<file path="src/rtl/pc_stack_unit_pkg.sv">
// Shared sizing defaults and next-PC select encoding for the PC stage.
package pc_stack_unit_pkg;

    localparam int PC_W_DEF  = 12;
    localparam int OFF_W_DEF = 8;
    localparam int DEPTH_DEF = 8;

    // Next-PC source, in the same encoding the controller uses for its select strobes.
    typedef enum logic [1:0] {
        SEL_INC = 2'd0,
        SEL_BR  = 2'd1,
        SEL_JMP = 2'd2,
        SEL_RET = 2'd3
    } pc_sel_e;

    // Resolve the strobes into one select. An empty-stack return falls
    // through to the incremented PC so stale RAM is never fetched from.
    function automatic pc_sel_e pick_sel(input logic ret, input logic jmp,
                                         input logic branch, input logic empty);
        pc_sel_e sel;
        sel = SEL_INC;
        if (ret) begin
            sel = empty ? SEL_INC : SEL_RET;
        end else if (jmp) begin
            sel = SEL_JMP;
        end else if (branch) begin
            sel = SEL_BR;
        end
        return sel;
    endfunction

endpackage

</file>
<file path="src/rtl/pc_stack_unit_if.sv">
// Controller <-> PC stage bundle: strobes and operands in, fetch address and stack status out.
interface pc_stack_unit_if #(
    parameter int PC_W  = 12,
    parameter int OFF_W = 8,
    parameter int DEPTH = 8
);
    localparam int SP_W = $clog2(DEPTH) + 1;

    logic              pcEn;
    logic              jmp;
    logic              branch;
    logic              push;
    logic              pop;
    logic              ret;
    logic [PC_W-1:0]   jmpAddr;
    logic [OFF_W-1:0]  brOffset;
    logic [PC_W-1:0]   pc;
    logic [SP_W-1:0]   sp;
    logic              overflow;
    logic              underflow;

    modport master (
        output pcEn, jmp, branch, push, pop, ret, jmpAddr, brOffset,
        input  pc, sp, overflow, underflow
    );

    modport slave (
        input  pcEn, jmp, branch, push, pop, ret, jmpAddr, brOffset,
        output pc, sp, overflow, underflow
    );

endinterface

</file>
<file path="src/rtl/pc_stack_unit_ret_stack.sv">
// Return-address stack: RAM, entry counter, full/empty decode and sticky error flags.
module pc_stack_unit_ret_stack #(
    parameter int PC_W  = 12,
    parameter int DEPTH = 8,
    parameter int SP_W  = $clog2(DEPTH) + 1
) (
    input  logic            clk,
    input  logic            rst,
    input  logic            i_en,
    input  logic            i_push,
    input  logic            i_pop,
    input  logic            i_ret,
    input  logic [PC_W-1:0] i_wdata,
    output logic [PC_W-1:0] o_tos,
    output logic [SP_W-1:0] o_sp,
    output logic            o_empty,
    output logic            o_full,
    output logic            o_overflow,
    output logic            o_underflow
);
    localparam int AW = $clog2(DEPTH);

    logic [PC_W-1:0] r_mem [DEPTH];
    logic [SP_W-1:0] r_sp;
    logic            r_overflow;
    logic            r_underflow;

    logic            w_illegal;
    logic            w_do_push;
    logic            w_do_pop;
    logic            w_empty;
    logic            w_full;
    logic [AW-1:0]   w_wr_idx;
    logic [AW-1:0]   w_top_idx;
    logic [SP_W-1:0] w_sp_m1;

    // push together with pop is rejected outright: no stack change, no flag change
    assign w_illegal  = i_push & i_pop;
    assign w_do_push  = i_en & i_push & ~i_pop;
    assign w_do_pop   = i_en & i_pop & ~i_push;
    assign w_empty    = (r_sp == '0);
    assign w_full     = (r_sp == SP_W'(DEPTH));
    assign w_sp_m1    = r_sp - SP_W'(1);
    assign w_wr_idx   = r_sp[AW-1:0];
    assign w_top_idx  = w_sp_m1[AW-1:0];

    // Entry write on a non-full push; RAM is deliberately left uncleared by reset.
    always_ff @(posedge clk) begin
        if (!rst && w_do_push && !w_full) begin
            r_mem[w_wr_idx] <= i_wdata;
        end
    end

    // Entry counter and sticky error flags.
    always_ff @(posedge clk) begin
        if (rst) begin
            r_sp        <= '0;
            r_overflow  <= 1'b0;
            r_underflow <= 1'b0;
        end else begin
            if (w_do_push) begin
                if (w_full) begin
                    r_overflow <= 1'b1;
                end else begin
                    r_sp <= r_sp + SP_W'(1);
                end
            end
            if (w_do_pop) begin
                if (w_empty) begin
                    r_underflow <= 1'b1;
                end else begin
                    r_sp <= w_sp_m1;
                end
            end
            if (i_en && i_ret && w_empty && !w_illegal) begin
                r_underflow <= 1'b1;
            end
        end
    end

    // Top-of-stack is an asynchronous read so a return resolves in the same cycle.
    assign o_tos       = r_mem[w_top_idx];
    assign o_sp        = r_sp;
    assign o_empty     = w_empty;
    assign o_full      = w_full;
    assign o_overflow  = r_overflow;
    assign o_underflow = r_underflow;

endmodule

</file>
<file path="src/rtl/pc_stack_unit.sv">
// PC stage: program counter register, next-PC mux/adder and the return-address stack.
module pc_stack_unit
    import pc_stack_unit_pkg::*;
#(
    parameter int PC_W  = PC_W_DEF,
    parameter int OFF_W = OFF_W_DEF,
    parameter int DEPTH = DEPTH_DEF
) (
    input  logic                 clk,
    input  logic                 rst,
    pc_stack_unit_if.slave       bus
);
    localparam int SP_W = $clog2(DEPTH) + 1;

    logic [PC_W-1:0] r_pc;

    logic [PC_W-1:0] w_pc1;
    logic [PC_W-1:0] w_br_target;
    logic [PC_W-1:0] w_tos;
    logic [PC_W-1:0] w_next_pc;
    logic [SP_W-1:0] w_sp;
    logic            w_empty;
    logic            w_full;
    logic            w_overflow;
    logic            w_underflow;
    pc_sel_e         w_sel;

    assign w_pc1       = r_pc + PC_W'(1);
    // Offset is relative to the already-incremented PC; sum wraps at PC_W bits.
    assign w_br_target = w_pc1 + PC_W'($signed(bus.brOffset));

    pc_stack_unit_ret_stack #(
        .PC_W  (PC_W),
        .DEPTH (DEPTH),
        .SP_W  (SP_W)
    ) u_ret_stack (
        .clk         (clk),
        .rst         (rst),
        .i_en        (bus.pcEn),
        .i_push      (bus.push),
        .i_pop       (bus.pop),
        .i_ret       (bus.ret),
        .i_wdata     (w_pc1),
        .o_tos       (w_tos),
        .o_sp        (w_sp),
        .o_empty     (w_empty),
        .o_full      (w_full),
        .o_overflow  (w_overflow),
        .o_underflow (w_underflow)
    );

    // Next-PC selection: ret over jmp over branch over increment.
    always_comb begin
        w_sel     = pick_sel(bus.ret, bus.jmp, bus.branch, w_empty);
        w_next_pc = w_pc1;
        unique case (w_sel)
            SEL_RET: w_next_pc = w_tos;
            SEL_JMP: w_next_pc = bus.jmpAddr;
            SEL_BR:  w_next_pc = w_br_target;
            default: w_next_pc = w_pc1;
        endcase
    end

    // PC register advances only when the controller enables it.
    always_ff @(posedge clk) begin
        if (rst) begin
            r_pc <= '0;
        end else if (bus.pcEn) begin
            r_pc <= w_next_pc;
        end
    end

    assign bus.pc        = r_pc;
    assign bus.sp        = w_sp;
    assign bus.overflow  = w_overflow;
    assign bus.underflow = w_underflow;

    // Full is consumed inside the stack; kept visible here for hierarchy probes.
    logic w_full_unused;
    assign w_full_unused = w_full;

endmodule

</file>
<file path="src/flat_wrapper.sv">
// flat-port wrapper written by rule: the top's interface ports become plain ports
module pc_stack_unit_flat import pc_stack_unit_pkg::*;
#(
    parameter int PC_W  = PC_W_DEF,
    parameter int OFF_W = OFF_W_DEF,
    parameter int DEPTH = DEPTH_DEF
)
  (clk, rst, bus_pcEn, bus_jmp, bus_branch, bus_push, bus_pop, bus_ret, bus_jmpAddr, bus_brOffset, bus_pc, bus_sp, bus_overflow, bus_underflow);
  pc_stack_unit_if #(.PC_W(PC_W), .OFF_W(OFF_W), .DEPTH(DEPTH)) bus_i ();
  input  logic clk;
  input  logic rst;
  input wire logic [$bits(bus_i.pcEn)-1:0] bus_pcEn;
  input wire logic [$bits(bus_i.jmp)-1:0] bus_jmp;
  input wire logic [$bits(bus_i.branch)-1:0] bus_branch;
  input wire logic [$bits(bus_i.push)-1:0] bus_push;
  input wire logic [$bits(bus_i.pop)-1:0] bus_pop;
  input wire logic [$bits(bus_i.ret)-1:0] bus_ret;
  input wire logic [$bits(bus_i.jmpAddr)-1:0] bus_jmpAddr;
  input wire logic [$bits(bus_i.brOffset)-1:0] bus_brOffset;
  output wire logic [$bits(bus_i.pc)-1:0] bus_pc;
  output wire logic [$bits(bus_i.sp)-1:0] bus_sp;
  output wire logic [$bits(bus_i.overflow)-1:0] bus_overflow;
  output wire logic [$bits(bus_i.underflow)-1:0] bus_underflow;
  assign bus_i.pcEn = bus_pcEn;
  assign bus_i.jmp = bus_jmp;
  assign bus_i.branch = bus_branch;
  assign bus_i.push = bus_push;
  assign bus_i.pop = bus_pop;
  assign bus_i.ret = bus_ret;
  assign bus_i.jmpAddr = bus_jmpAddr;
  assign bus_i.brOffset = bus_brOffset;
  assign bus_pc = bus_i.pc;
  assign bus_sp = bus_i.sp;
  assign bus_overflow = bus_i.overflow;
  assign bus_underflow = bus_i.underflow;
  pc_stack_unit #(.PC_W(PC_W), .OFF_W(OFF_W), .DEPTH(DEPTH)) u_core (.clk(clk), .rst(rst), .bus(bus_i));
endmodule
</file>
<file path="config.mk">
export PLATFORM = asap7
export DESIGN_NAME = pc_stack_unit_flat
export DESIGN_NICKNAME = d
export VERILOG_FILES = /design/src/rtl/pc_stack_unit_pkg.sv /design/src/rtl/pc_stack_unit_if.sv /design/src/rtl/pc_stack_unit_ret_stack.sv /design/src/rtl/pc_stack_unit.sv /design/src/flat_wrapper.sv
export SDC_FILE = /design/constraint.sdc
export NUM_CORES = 1
export LEC_CHECK = 0
export ABC_AREA = 1
export BUFFER_PORTS_ARGS = -buffer_cell BUFx2_ASAP7_75t_R
export CORE_ASPECT_RATIO = 1.2
export CORE_MARGIN = 0.5
export CORE_UTILIZATION = 55
export CORNER = TC
export DETAILED_ROUTE_END_ITERATION = 8
export PLACE_DENSITY = 0.74
export SLEW_MARGIN = 30
export SYNTH_ARGS = -nofsm -noshare
export SYNTH_HDL_FRONTEND = slang
export SYNTH_HIERARCHICAL = 1
export SYNTH_MINIMUM_KEEP_SIZE = 0
export SYNTH_SLANG_ARGS = --single-unit
</file>
<file path="constraint.sdc">
# times in ps, capacitances in fF
create_clock -name clk -period 765 [get_ports clk]
set_input_delay 153 -clock clk [delete_from_list [all_inputs] [get_ports clk]]
set_output_delay 153 -clock clk [all_outputs]
set_load 10 [all_outputs]
</file>
==> results of run 1 <==
metal layers:
metal,vias up,track usage
M1,2893,-
M2,4096,0.2454
M3,269,0.2483
M4,43,0.02616
M5,0,0.02646
M6,0,0
M7,-,0
final timing paths:
| path | depth (start not counted) | endpoint | startpoint |
|---|---|---|---|
| max reg2reg | 11 | u_core/bus.pc[6] | u_core/u_ret_stack/o_sp[0] |
| max | 11 | u_core/bus.pc[6] | u_core/u_ret_stack/o_sp[0] |
| min reg2reg | 1 | u_core/u_ret_stack/r_mem[2][7] | u_core/u_ret_stack/r_mem[2][7] |
| min | 1 | u_core/u_ret_stack/r_mem[2][7] | u_core/u_ret_stack/r_mem[2][7] |
cell type report:
| class | count | area (um2) |
|---|---|---|
| clock buffers | 26 | 5.045 |
| clock inverters | 5 | 0.3937 |
| fillers | 1108 | 80.32 |
| inverters | 101 | 4.651 |
| multi-input cells | 583 | 68.18 |
| flip-flops and latches | 114 | 33.24 |
| well taps | 114 | 3.324 |
| repair buffers | 53 | 4.301 |
cell families after synthesis:
logic type               after synthesis
AO/OA/AOI/OAI                        257
XOR/XNOR                              15
adder cells (fa/ha/maj)                3
buffers and inverters                162
flip-flops                           114
AND/OR/NAND/NOR                      308
worst register-to-register path, delay by kind of cell (launching register included):
| family | cells | stage delay (ps) |
|---|---|---|
| AO/OA/AOI/OAI | 6 | 150 |
| buffers and inverters | 3 | 251 |
| flip-flops | 1 | 95 |
| AND/OR/NAND/NOR | 2 | 40 |
flip-flops by register name, summed over array words and instances (netlist names):
signal,cells
u_core/u_ret_stack/r_mem,96
u_core/u_ret_stack/o_underflow,1
u_core/bus.pc,12
u_core/u_ret_stack/o_sp,4
u_core/u_ret_stack/o_overflow,1
cell usage in the layout (no fill, tap or decap), drive strengths merged, types with 14 or more instances in the layout:
master	Yosys	final
AND3	14	14
OR3	47	47
INV	101	106
BUF	61	79
NAND3	49	49
NAND2	130	130
XOR2	15	15
AO21	34	34
NOR2	39	39
OA21	19	19
DFFHQN	114	114
OAI21	127	127
AOI21	36	36
power by group through the flow:
stage          Clock, mW  Combinational [mW]  Sequential, mW
5_1_grt            0.220               0.109           0.218
3_5_place_dp           0               0.104           0.222
3_3_place_gp           0               0.104           0.222
4_1_cts            0.214               0.105           0.217
2_1_floorplan          0              0.0958           0.219
6_report           0.213               0.105           0.217
==> run metrics, run 1 <==
status finished, final reports clean; starting density of the core 0.5610; DRT antenna net count 0; wire per inst 2.092 um; Hold WC Path Type reg2reg; DRT M2 WL 763 um; share of cells above drive strength 1 0.2370; die width 14.02 um; Setup TNS 0 ps; leakage 105.5 nW; fin crit share 0.7056; Setup WS post-layout 225.2 ps; GRT Util Overall 0.1131; fin crit period 539.8 ps; most frequent CP cell OAI21x1; total number of vias 7,301; critical path peak fanout 27; clock tree sinks 114; slowest stage delay, CP 107 ps; CTS clk-pin slew, worst paths 14 ps; HPWL Detailed 1.522 mm; largest family of logic cells by synthesized area simple AND/OR/NAND/NOR gates; xor/xnor share of the synthesized area 0.02176; library cells used by synthesis 43; Syn Std Cell Area 111.9 um2; Crit. End Element register; Arr. time, crit path 618 ps; maxcap violations 0; first-pass GRT wire length 3.316 mm; f_max 1852 MHz; Synth Area per Inst 0.1303 um2; Die Span Y 16.63 um; post-route cell area 119.1 um2; Sw Ratio 0.2921; startpoint types register; DRT Wirelength 2.084 mm; area leader, netlist DFFHQNx1; DP Worst Slack 238.2 ps; RSZ-0062 raised after global routing false; Die Area 233.1 um2; switching power 156.2 uW; M4 routed WL 137 um; Core Footprint 199.5 um2; post-route DRC violation count 0; count leader, synth OAI21x1; CP max stage cell INVx1; Flop pwr share 0.407; Highest Signal Layer M5; Setup violations, final 0; crit path buf inv count 3; CTS root buf BUFx4; Rel. slew slack 0.3266; count of input and output buffers 45; CP delay by family, top buffers and inverters; CTS tree done; final net count 899; hold slack 51.43 ps; total CTS buffers 17; Adder-Cell Fraction of Synth Area 0.004169; initial drt markers 131; post-cts resize count 0; sequential share of the synthesized area 0.2971; largest net degree at the start of global routing 37; share of the synthesized area in the top cell type 0.2971; clk buf depth 2; Std-Cell Rows 57; VDD IR-drop max 1393 uV; Final Util 0.5973; Mapped Nets 888; GPL Wtd Cong 0.5732; Pwr Total 534.8 uW; Post-Layout Cell Count 996; ant diodes 0; GRT overflow 0; Post CTS Setup Buffer Count 0; Hold Vio Cnt, Final 0; DR WL M3 1.148 mm; placed cell count 963; Critical Path RT 844 ps; Synth area leaders DFFHQNx1, OAI21x1, NAND2x1, NAND3x1, NAND2x2; cell count after synthesis 859; crit path kind reg2reg; Syn. warnings 34; clock power share 0.398; count of hold-fix buffers inserted at cts 0; H-tree depth 4; Compound-Gate Fraction of Synth Area 0.2687; worst reg-to-reg setup slack 225 ps; Cell Pwr Density 4489 nW/um2; Slew Viols, Final 0; Pre-antenna DRT Iters 4; Placed Area 113.2 um2; vias in the first global route 6,707; Top FF cell, synth DFFHQNx1; area share of and/or/nand/nor cells after synthesis 0.3147; Async S/R FF share, synth 0; synth cell count leaders OAI21x1, DFFHQNx1, NAND2x1; critical path cell sequence INVx2 -> NOR2x1 -> BUFx3 -> INVx1 -> OAI22x1 -> OAI21x1 -> OAI21x1 -> AO221x1 -> AO21x1 -> AND3x1 -> OA21x2; Worst-Skew Late Latency 85 ps; I/O pin count 46; Layout area overhead 6.463%; vias per cell 7.330; skew final 6.328 ps; Worst Max-Slew Pin Slew 215.5 ps; #FFs+latches synth 114; Logic pwr share 0.196; Internal 378.5 uW
Note: power is estimated with default switching activity, not from simulation.
==> run 2: changes to the inputs <==
- PLACE_DENSITY: 0.74 -> 0.77
- clock period: 765 -> 484 ps (I/O delays scaled with it)
==> run 2 against run 1 <==
Compared with the run above: sequential share of layout area fell by 0.17 points; count of clock-buffer cells in the layout fell by 1; combinational power rose by 65%; worst hold slack got worse by 0.33 ps; worst setup slack got worse by 160 ps; critical path depth rose by 2; sequential power rose by 57%; global-route usage rose by 0.40 points; core utilization rose by 0.37 points; non-clock buffer count rose by 16; die area did not move; clock power rose by 44%.
==> run metrics, run 2 (same netlist as run 1, synthesis figures left out) <==
status finished, final reports clean; Biggest register u_core/u_ret_stack/r_mem; Final Util 0.6010 (+0.003728); max FFs per register 96 (unchanged); post-route DRC violation count 0 (unchanged); fin crit period 423.4 ps (-116.4 ps); Hold WC Path Type reg2reg; first-pass GRT wire length 3.451 mm (+4.1%); crit path kind reg2reg; CTS root buf BUFx4; Highest Signal Layer M5; RSZ-0062 raised after global routing false; Worst Max-Slew Pin Slew 131.3 ps (-84.19 ps); die width 14.02 um (unchanged); HPWL Detailed 1.582 mm (+3.9%); Pwr Total 821.4 uW (+54%); Die Area 233.1 um2 (unchanged); GRT overflow 0 (unchanged); Internal 570.7 uW (+51%); skew final 6.586 ps (+0.2582 ps); total number of vias 7,587 (+3.9%); most frequent cells in the layout OAI21x1, DFFHQNx1, NAND2x1; Post CTS Setup Buffer Count 0 (unchanged); DRT antenna net count 0 (unchanged); starting density of the core 0.5610 (unchanged); largest net degree at the start of global routing 27 (-27%); Die Span Y 16.63 um (unchanged); Post-Layout Cell Count 1,013 (+1.7%); clock tree sinks 114 (unchanged); placed cell count 981 (+1.9%); Std-Cell Rows 57 (unchanged); Flop pwr share 0.415 (+0.008); initial drt markers 155 (+18%); f_max 2362 MHz (+27%); Setup TNS 0 ps (unchanged); commonest non-fill, non-tap cell in the layout OAI21x1; Hold Vio Cnt, Final 0 (unchanged); Rel. slew slack 0.5897 (+0.2631); count of input and output buffers 45 (unchanged); M4 routed WL 164 um (+20%); CTS tree done; Setup WS post-layout 60.57 ps (-164.6 ps); Logic pwr share 0.211 (+0.015); Pre-antenna DRT Iters 6 (+2); startpoint types register; Setup violations, final 0 (unchanged); GRT Util Overall 0.1171 (+0.004006); H-tree depth 4 (unchanged); Critical Path RT 551 ps (-293 ps); Arr. time, crit path 490 ps (-128 ps); critical path peak fanout 11 (-59%); leakage 106.5 nW (+0.92%); final net count 915 (+1.8%); share of cells above drive strength 1 0.2514 (+0.01443); Worst-Skew Late Latency 84 ps (about the same); Crit. End Element register; clock power share 0.374 (-0.024); Core Footprint 199.5 um2 (unchanged); ant diodes 0 (unchanged); DRT Wirelength 2.148 mm (+3.1%); GPL Wtd Cong 0.5878 (+2.5%); Layout area overhead 7.128%; Sw Ratio 0.3051 (+0.01296); DP Worst Slack 64.13 ps (-174.1 ps); wire per inst 2.120 um (+1.3%); total CTS buffers 17 (unchanged); fin crit share 0.8749 (+0.1692); VDD IR-drop max 2853 uV (+100%); I/O pin count 46 (unchanged); Cell Pwr Density 6852 nW/um2 (+53%); clk buf depth 2 (unchanged); Slew Viols, Final 0 (unchanged); DRT M2 WL 774 um (+1.4%); count of hold-fix buffers inserted at cts 0 (unchanged); vias in the first global route 7,005 (+4.4%); maxcap violations 0 (unchanged); DR WL M3 1.174 mm (+2.3%); vias per cell 7.490 (+2.2%); switching power 250.6 uW (+60%); post-cts resize count 0 (unchanged); CTS clk-pin slew, worst paths 14 ps (about the same)
## run 2: changes by cell type in the layout (fill, tap and decap cells not counted)
cell | previous run | this run
BUFx3 | 6 | 21
BUFx6f | 0 | 3
BUFx10 | 20 | 18
INVx3 | 6 | 8
BUFx12 | 1 | 0
BUFx12f | 1 | 0
BUFx2 | 46 | 47
BUFx24 | 1 | 0
BUFx4f | 3 | 4
## run 2: power groups by stage
stage | Sequential (mW) | Clock [mW] | Combinational [mW]
2_1_floorplan | 0.346 | 0 | 0.151
3_3_place_gp | 0.348 | 0 | 0.171
3_5_place_dp | 0.349 | 0 | 0.172
4_1_cts | 0.341 | 0.309 | 0.173
5_1_grt | 0.342 | 0.319 | 0.180
6_report | 0.341 | 0.307 | 0.173
## run 2: final timing paths
check | cells after the start | slack [ps] | endpoint | from
worst min register to register | 1 | 51 | u_core/u_ret_stack/r_mem[2][9] | u_core/u_ret_stack/r_mem[2][9]
worst max-delay path | 13 | 61 | u_core/bus.pc[11] | u_core/bus.pc[1]
worst min-delay path | 1 | 51 | u_core/u_ret_stack/r_mem[2][9] | u_core/u_ret_stack/r_mem[2][9]
worst max register to register | 13 | 61 | u_core/bus.pc[11] | u_core/bus.pc[1]
## run 2: routing by layer
| layer | vias up | global-route usage |
|---|---|---|
| M2 | 4243 | 0.2587 |
| M3 | 369 | 0.2586 |
| M7 | - | 0 |
| M1 | 2927 | - |
| M5 | 0 | 0.02751 |
| M6 | 0 | 0 |
| M4 | 48 | 0.02031 |
## run 2: critical path, stage by stage, from the launching register on
cell and delay [ps]:
DFFHQNx1 71, NOR2x2 36, NAND2x2 37, NOR2x2 30
XOR2x2 65, AND2x4 35, NOR2x2 21, NAND2x2 24
INVx3 10, NAND3x1 19, NAND3x1 13, AOI21x1 15
OAI21x1 13, AOI21x1 12
## run 2: per-stage QoR
step | hold WS [ps] | instance area (um2)
after floorplan | 49.41 | 111.9
after global placement | 50.80 | 114.9
after detailed placement | 51.21 | 114.9
after CTS | 50.16 | 119.9
after global routing | 49.81 | 119.9
final | 51.10 | 119.9
## run 2: layout make-up
type / count / area [um2]
timing repair buffer: 69 / 5.555
fill: 1072 / 79.58
inverter: 101 / 4.651
multi-input combinational: 583 / 68.18
tap: 114 / 3.324
clock inverter: 7 / 0.5395
sequential: 114 / 33.24
clock buffer: 25 / 4.389
==> run 3: changes to the inputs <==
- CAP_MARGIN: default -> 10
- REMOVE_ABC_BUFFERS: default -> 1
==> run 3 against run 2 <==
Compared with the run above: fmax shrank 1.2%; register-to-register slack lost 5 ps; critical endpoint unchanged; sequential share of layout area shrank 0.17 points; clock skew down 0.93 ps; non-clock buffer count rose by 3; flip-flop and latch count unchanged; clock power increased by 8.8%; final cell count is 0.30% higher; largest power group unchanged; first-iteration DRC count fell by 3.9%; worst setup slack worse by 5.0 ps; count of clock-buffer cells in the layout down 5.
==> run metrics, run 3 (same netlist as run 1, synthesis figures left out) <==
die width 14.02 um (unchanged); skew final 5.654 ps (-0.9320 ps); Layout area overhead 7.805%; clock tree sinks 114 (unchanged); fin crit share 0.8852 (+0.01035); post-route DRC violation count 0 (unchanged); HPWL Detailed 1.618 mm (+2.3%); Rel. slew slack 0.5392 (-0.05053); GRT Util Overall 0.1201 (+0.002929); status finished, final reports clean; Critical Path RT 551 ps (about the same); count of hold-fix buffers inserted at cts 0 (unchanged); Worst Max-Slew Pin Slew 147.5 ps (+16.17 ps); Setup violations, final 0 (unchanged); Post CTS Setup Buffer Count 0 (unchanged); crit path kind reg2reg; startpoint types register; vias in the first global route 6,834 (-2.4%); slowest stage delay, CP 80 ps (+9 ps); initial drt markers 149 (-3.9%); maxcap violations 0 (unchanged); total number of vias 7,584 (-0.040%); f_max 2334 MHz (-1.2%); Crit. End Element register; CP delay by family, top simple AND/OR/NAND/NOR gates; GRT overflow 0 (unchanged); starting density of the core 0.5610 (unchanged); VDD IR-drop max 2993 uV (+4.9%); wire per inst 2.189 um (+3.2%); multi-input logic area 68.18 um2 (unchanged); CTS root buf BUFx4; Core Footprint 199.5 um2 (unchanged); fin crit period 428.4 ps (+5.008 ps); clk buf depth 2 (unchanged); count of input and output buffers 45 (unchanged); Pre-antenna DRT Iters 6 (unchanged); most frequent cells in the layout OAI21x1, DFFHQNx1, NAND2x1; critical path cell sequence NOR2x2 -> NAND2x2 -> NOR2x2 -> NAND3x2 -> INVx3 -> NOR2x2 -> XOR2x1 -> NAND2x1 -> OAI21x1 -> OAI21x1 -> AOI21x1 -> OAI21x1 -> AOI21x1; vias per cell 7.465 (-0.33%); CP max stage cell DFFHQNx1; CTS clk-pin slew, worst paths 15 ps (about the same); GPL Wtd Cong 0.5966 (+1.5%); Die Span Y 16.63 um (unchanged); Hold Vio Cnt, Final 0 (unchanged); crit path buf inv count 1 (unchanged); Slew Viols, Final 0 (unchanged); Arr. time, crit path 495 ps (+5 ps); post-cts resize count 0 (unchanged); DRT antenna net count 0 (unchanged); register area 33.24 um2 (unchanged); Biggest register u_core/u_ret_stack/r_mem; Setup TNS 0 ps (unchanged); Std-Cell Rows 57 (unchanged); leakage 107.9 nW (+1.4%); RSZ-0062 raised after global routing false; fillers 1,040 (-3.0%); hold slack 51.18 ps (+0.07980 ps); Die Area 233.1 um2 (unchanged); max FFs per register 96 (unchanged); largest net degree at the start of global routing 37 (+37%); share of cells above drive strength 1 0.2539 (+0.002490); Cell Pwr Density 7029 nW/um2 (+2.6%); final net count 918 (+0.33%); ant diodes 0 (unchanged); I/O pin count 46 (unchanged); commonest non-fill, non-tap cell in the layout OAI21x1; H-tree depth 4 (unchanged); DRT Wirelength 2.224 mm (+3.5%); first-pass GRT wire length 3.525 mm (+2.1%); total CTS buffers 17 (unchanged); Worst-Skew Late Latency 85 ps (about the same); CTS tree done; critical path peak fanout 12 (+1); Hold WC Path Type reg2reg; Pwr Total 847.9 uW (+3.2%)
-- run 3: cell count changes in the layout (fill, tap and decap cells not counted), sizes merged --
cell | before | now
BUF | 94 | 92
INV | 108 | 113
-- run 3: metal layers --
| metal | vias up | wire length [um] | global-route usage |
|---|---|---|---|
| M2 | 4217 | 805 | 0.2694 |
| M5 | 0 | 43 | 0.02698 |
| M7 | - | 0 | 0 |
| M1 | 2932 | - | - |
| M3 | 390 | 1182 | 0.2607 |
| M6 | 0 | 0 | 0 |
| M4 | 45 | 193 | 0.02323 |
-- run 3: layout make-up --
class,count,area share
Multi-Input combinational cell,583,0.5651
Timing Repair Buffer,72,0.04871
Clock buffer,20,0.03493
Clock inverter,12,0.009548
Sequential cell,114,0.2756
Tap cell,114,0.02756
Inverter,101,0.03855
-- run 3: report_power, final --
part           internal (mW)  leakage [nW]  total, mW  switching (mW)
Clock                  0.196          7.77      0.334           0.138
Sequential             0.320          25.0      0.341          0.0207
Combinational         0.0645          75.1      0.173           0.109
-- run 3: per-stage QoR --
stage               utilization  instance area [um2]  setup WS (ps)  instances
floorplan                     -                106.1         -173.1        798
global placement         0.5779                115.3          66.86        984
detailed placement       0.5779                115.3          57.92        984
CTS                      0.6048                120.6          55.94       1016
global route             0.6048                120.6          36.86       1016
finish                   0.6048                120.6          55.56       1016
-- run 3: path summary, 6_finish.rpt --
check | from | end | slack (ps) | cells past startpoint
max | u_core/bus.pc[0] | u_core/bus.pc[11] | 56 | 13
min | u_core/u_ret_stack/r_mem[2][9] | u_core/u_ret_stack/r_mem[2][9] | 51 | 1
max reg2reg | u_core/bus.pc[0] | u_core/bus.pc[11] | 56 | 13
min reg2reg | u_core/u_ret_stack/r_mem[2][9] | u_core/u_ret_stack/r_mem[2][9] | 51 | 1
-- run 3: worst register-to-register path: stages (launching register included) --
cell	delay, ps
DFFHQNx1	80
NOR2x2	40
NAND2x2	41
NOR2x2	32
NAND3x2	30
INVx3	17
NOR2x2	37
XOR2x1	46
NAND2x1	21
OAI21x1	17
OAI21x1	12
AOI21x1	14
OAI21x1	13
AOI21x1	13
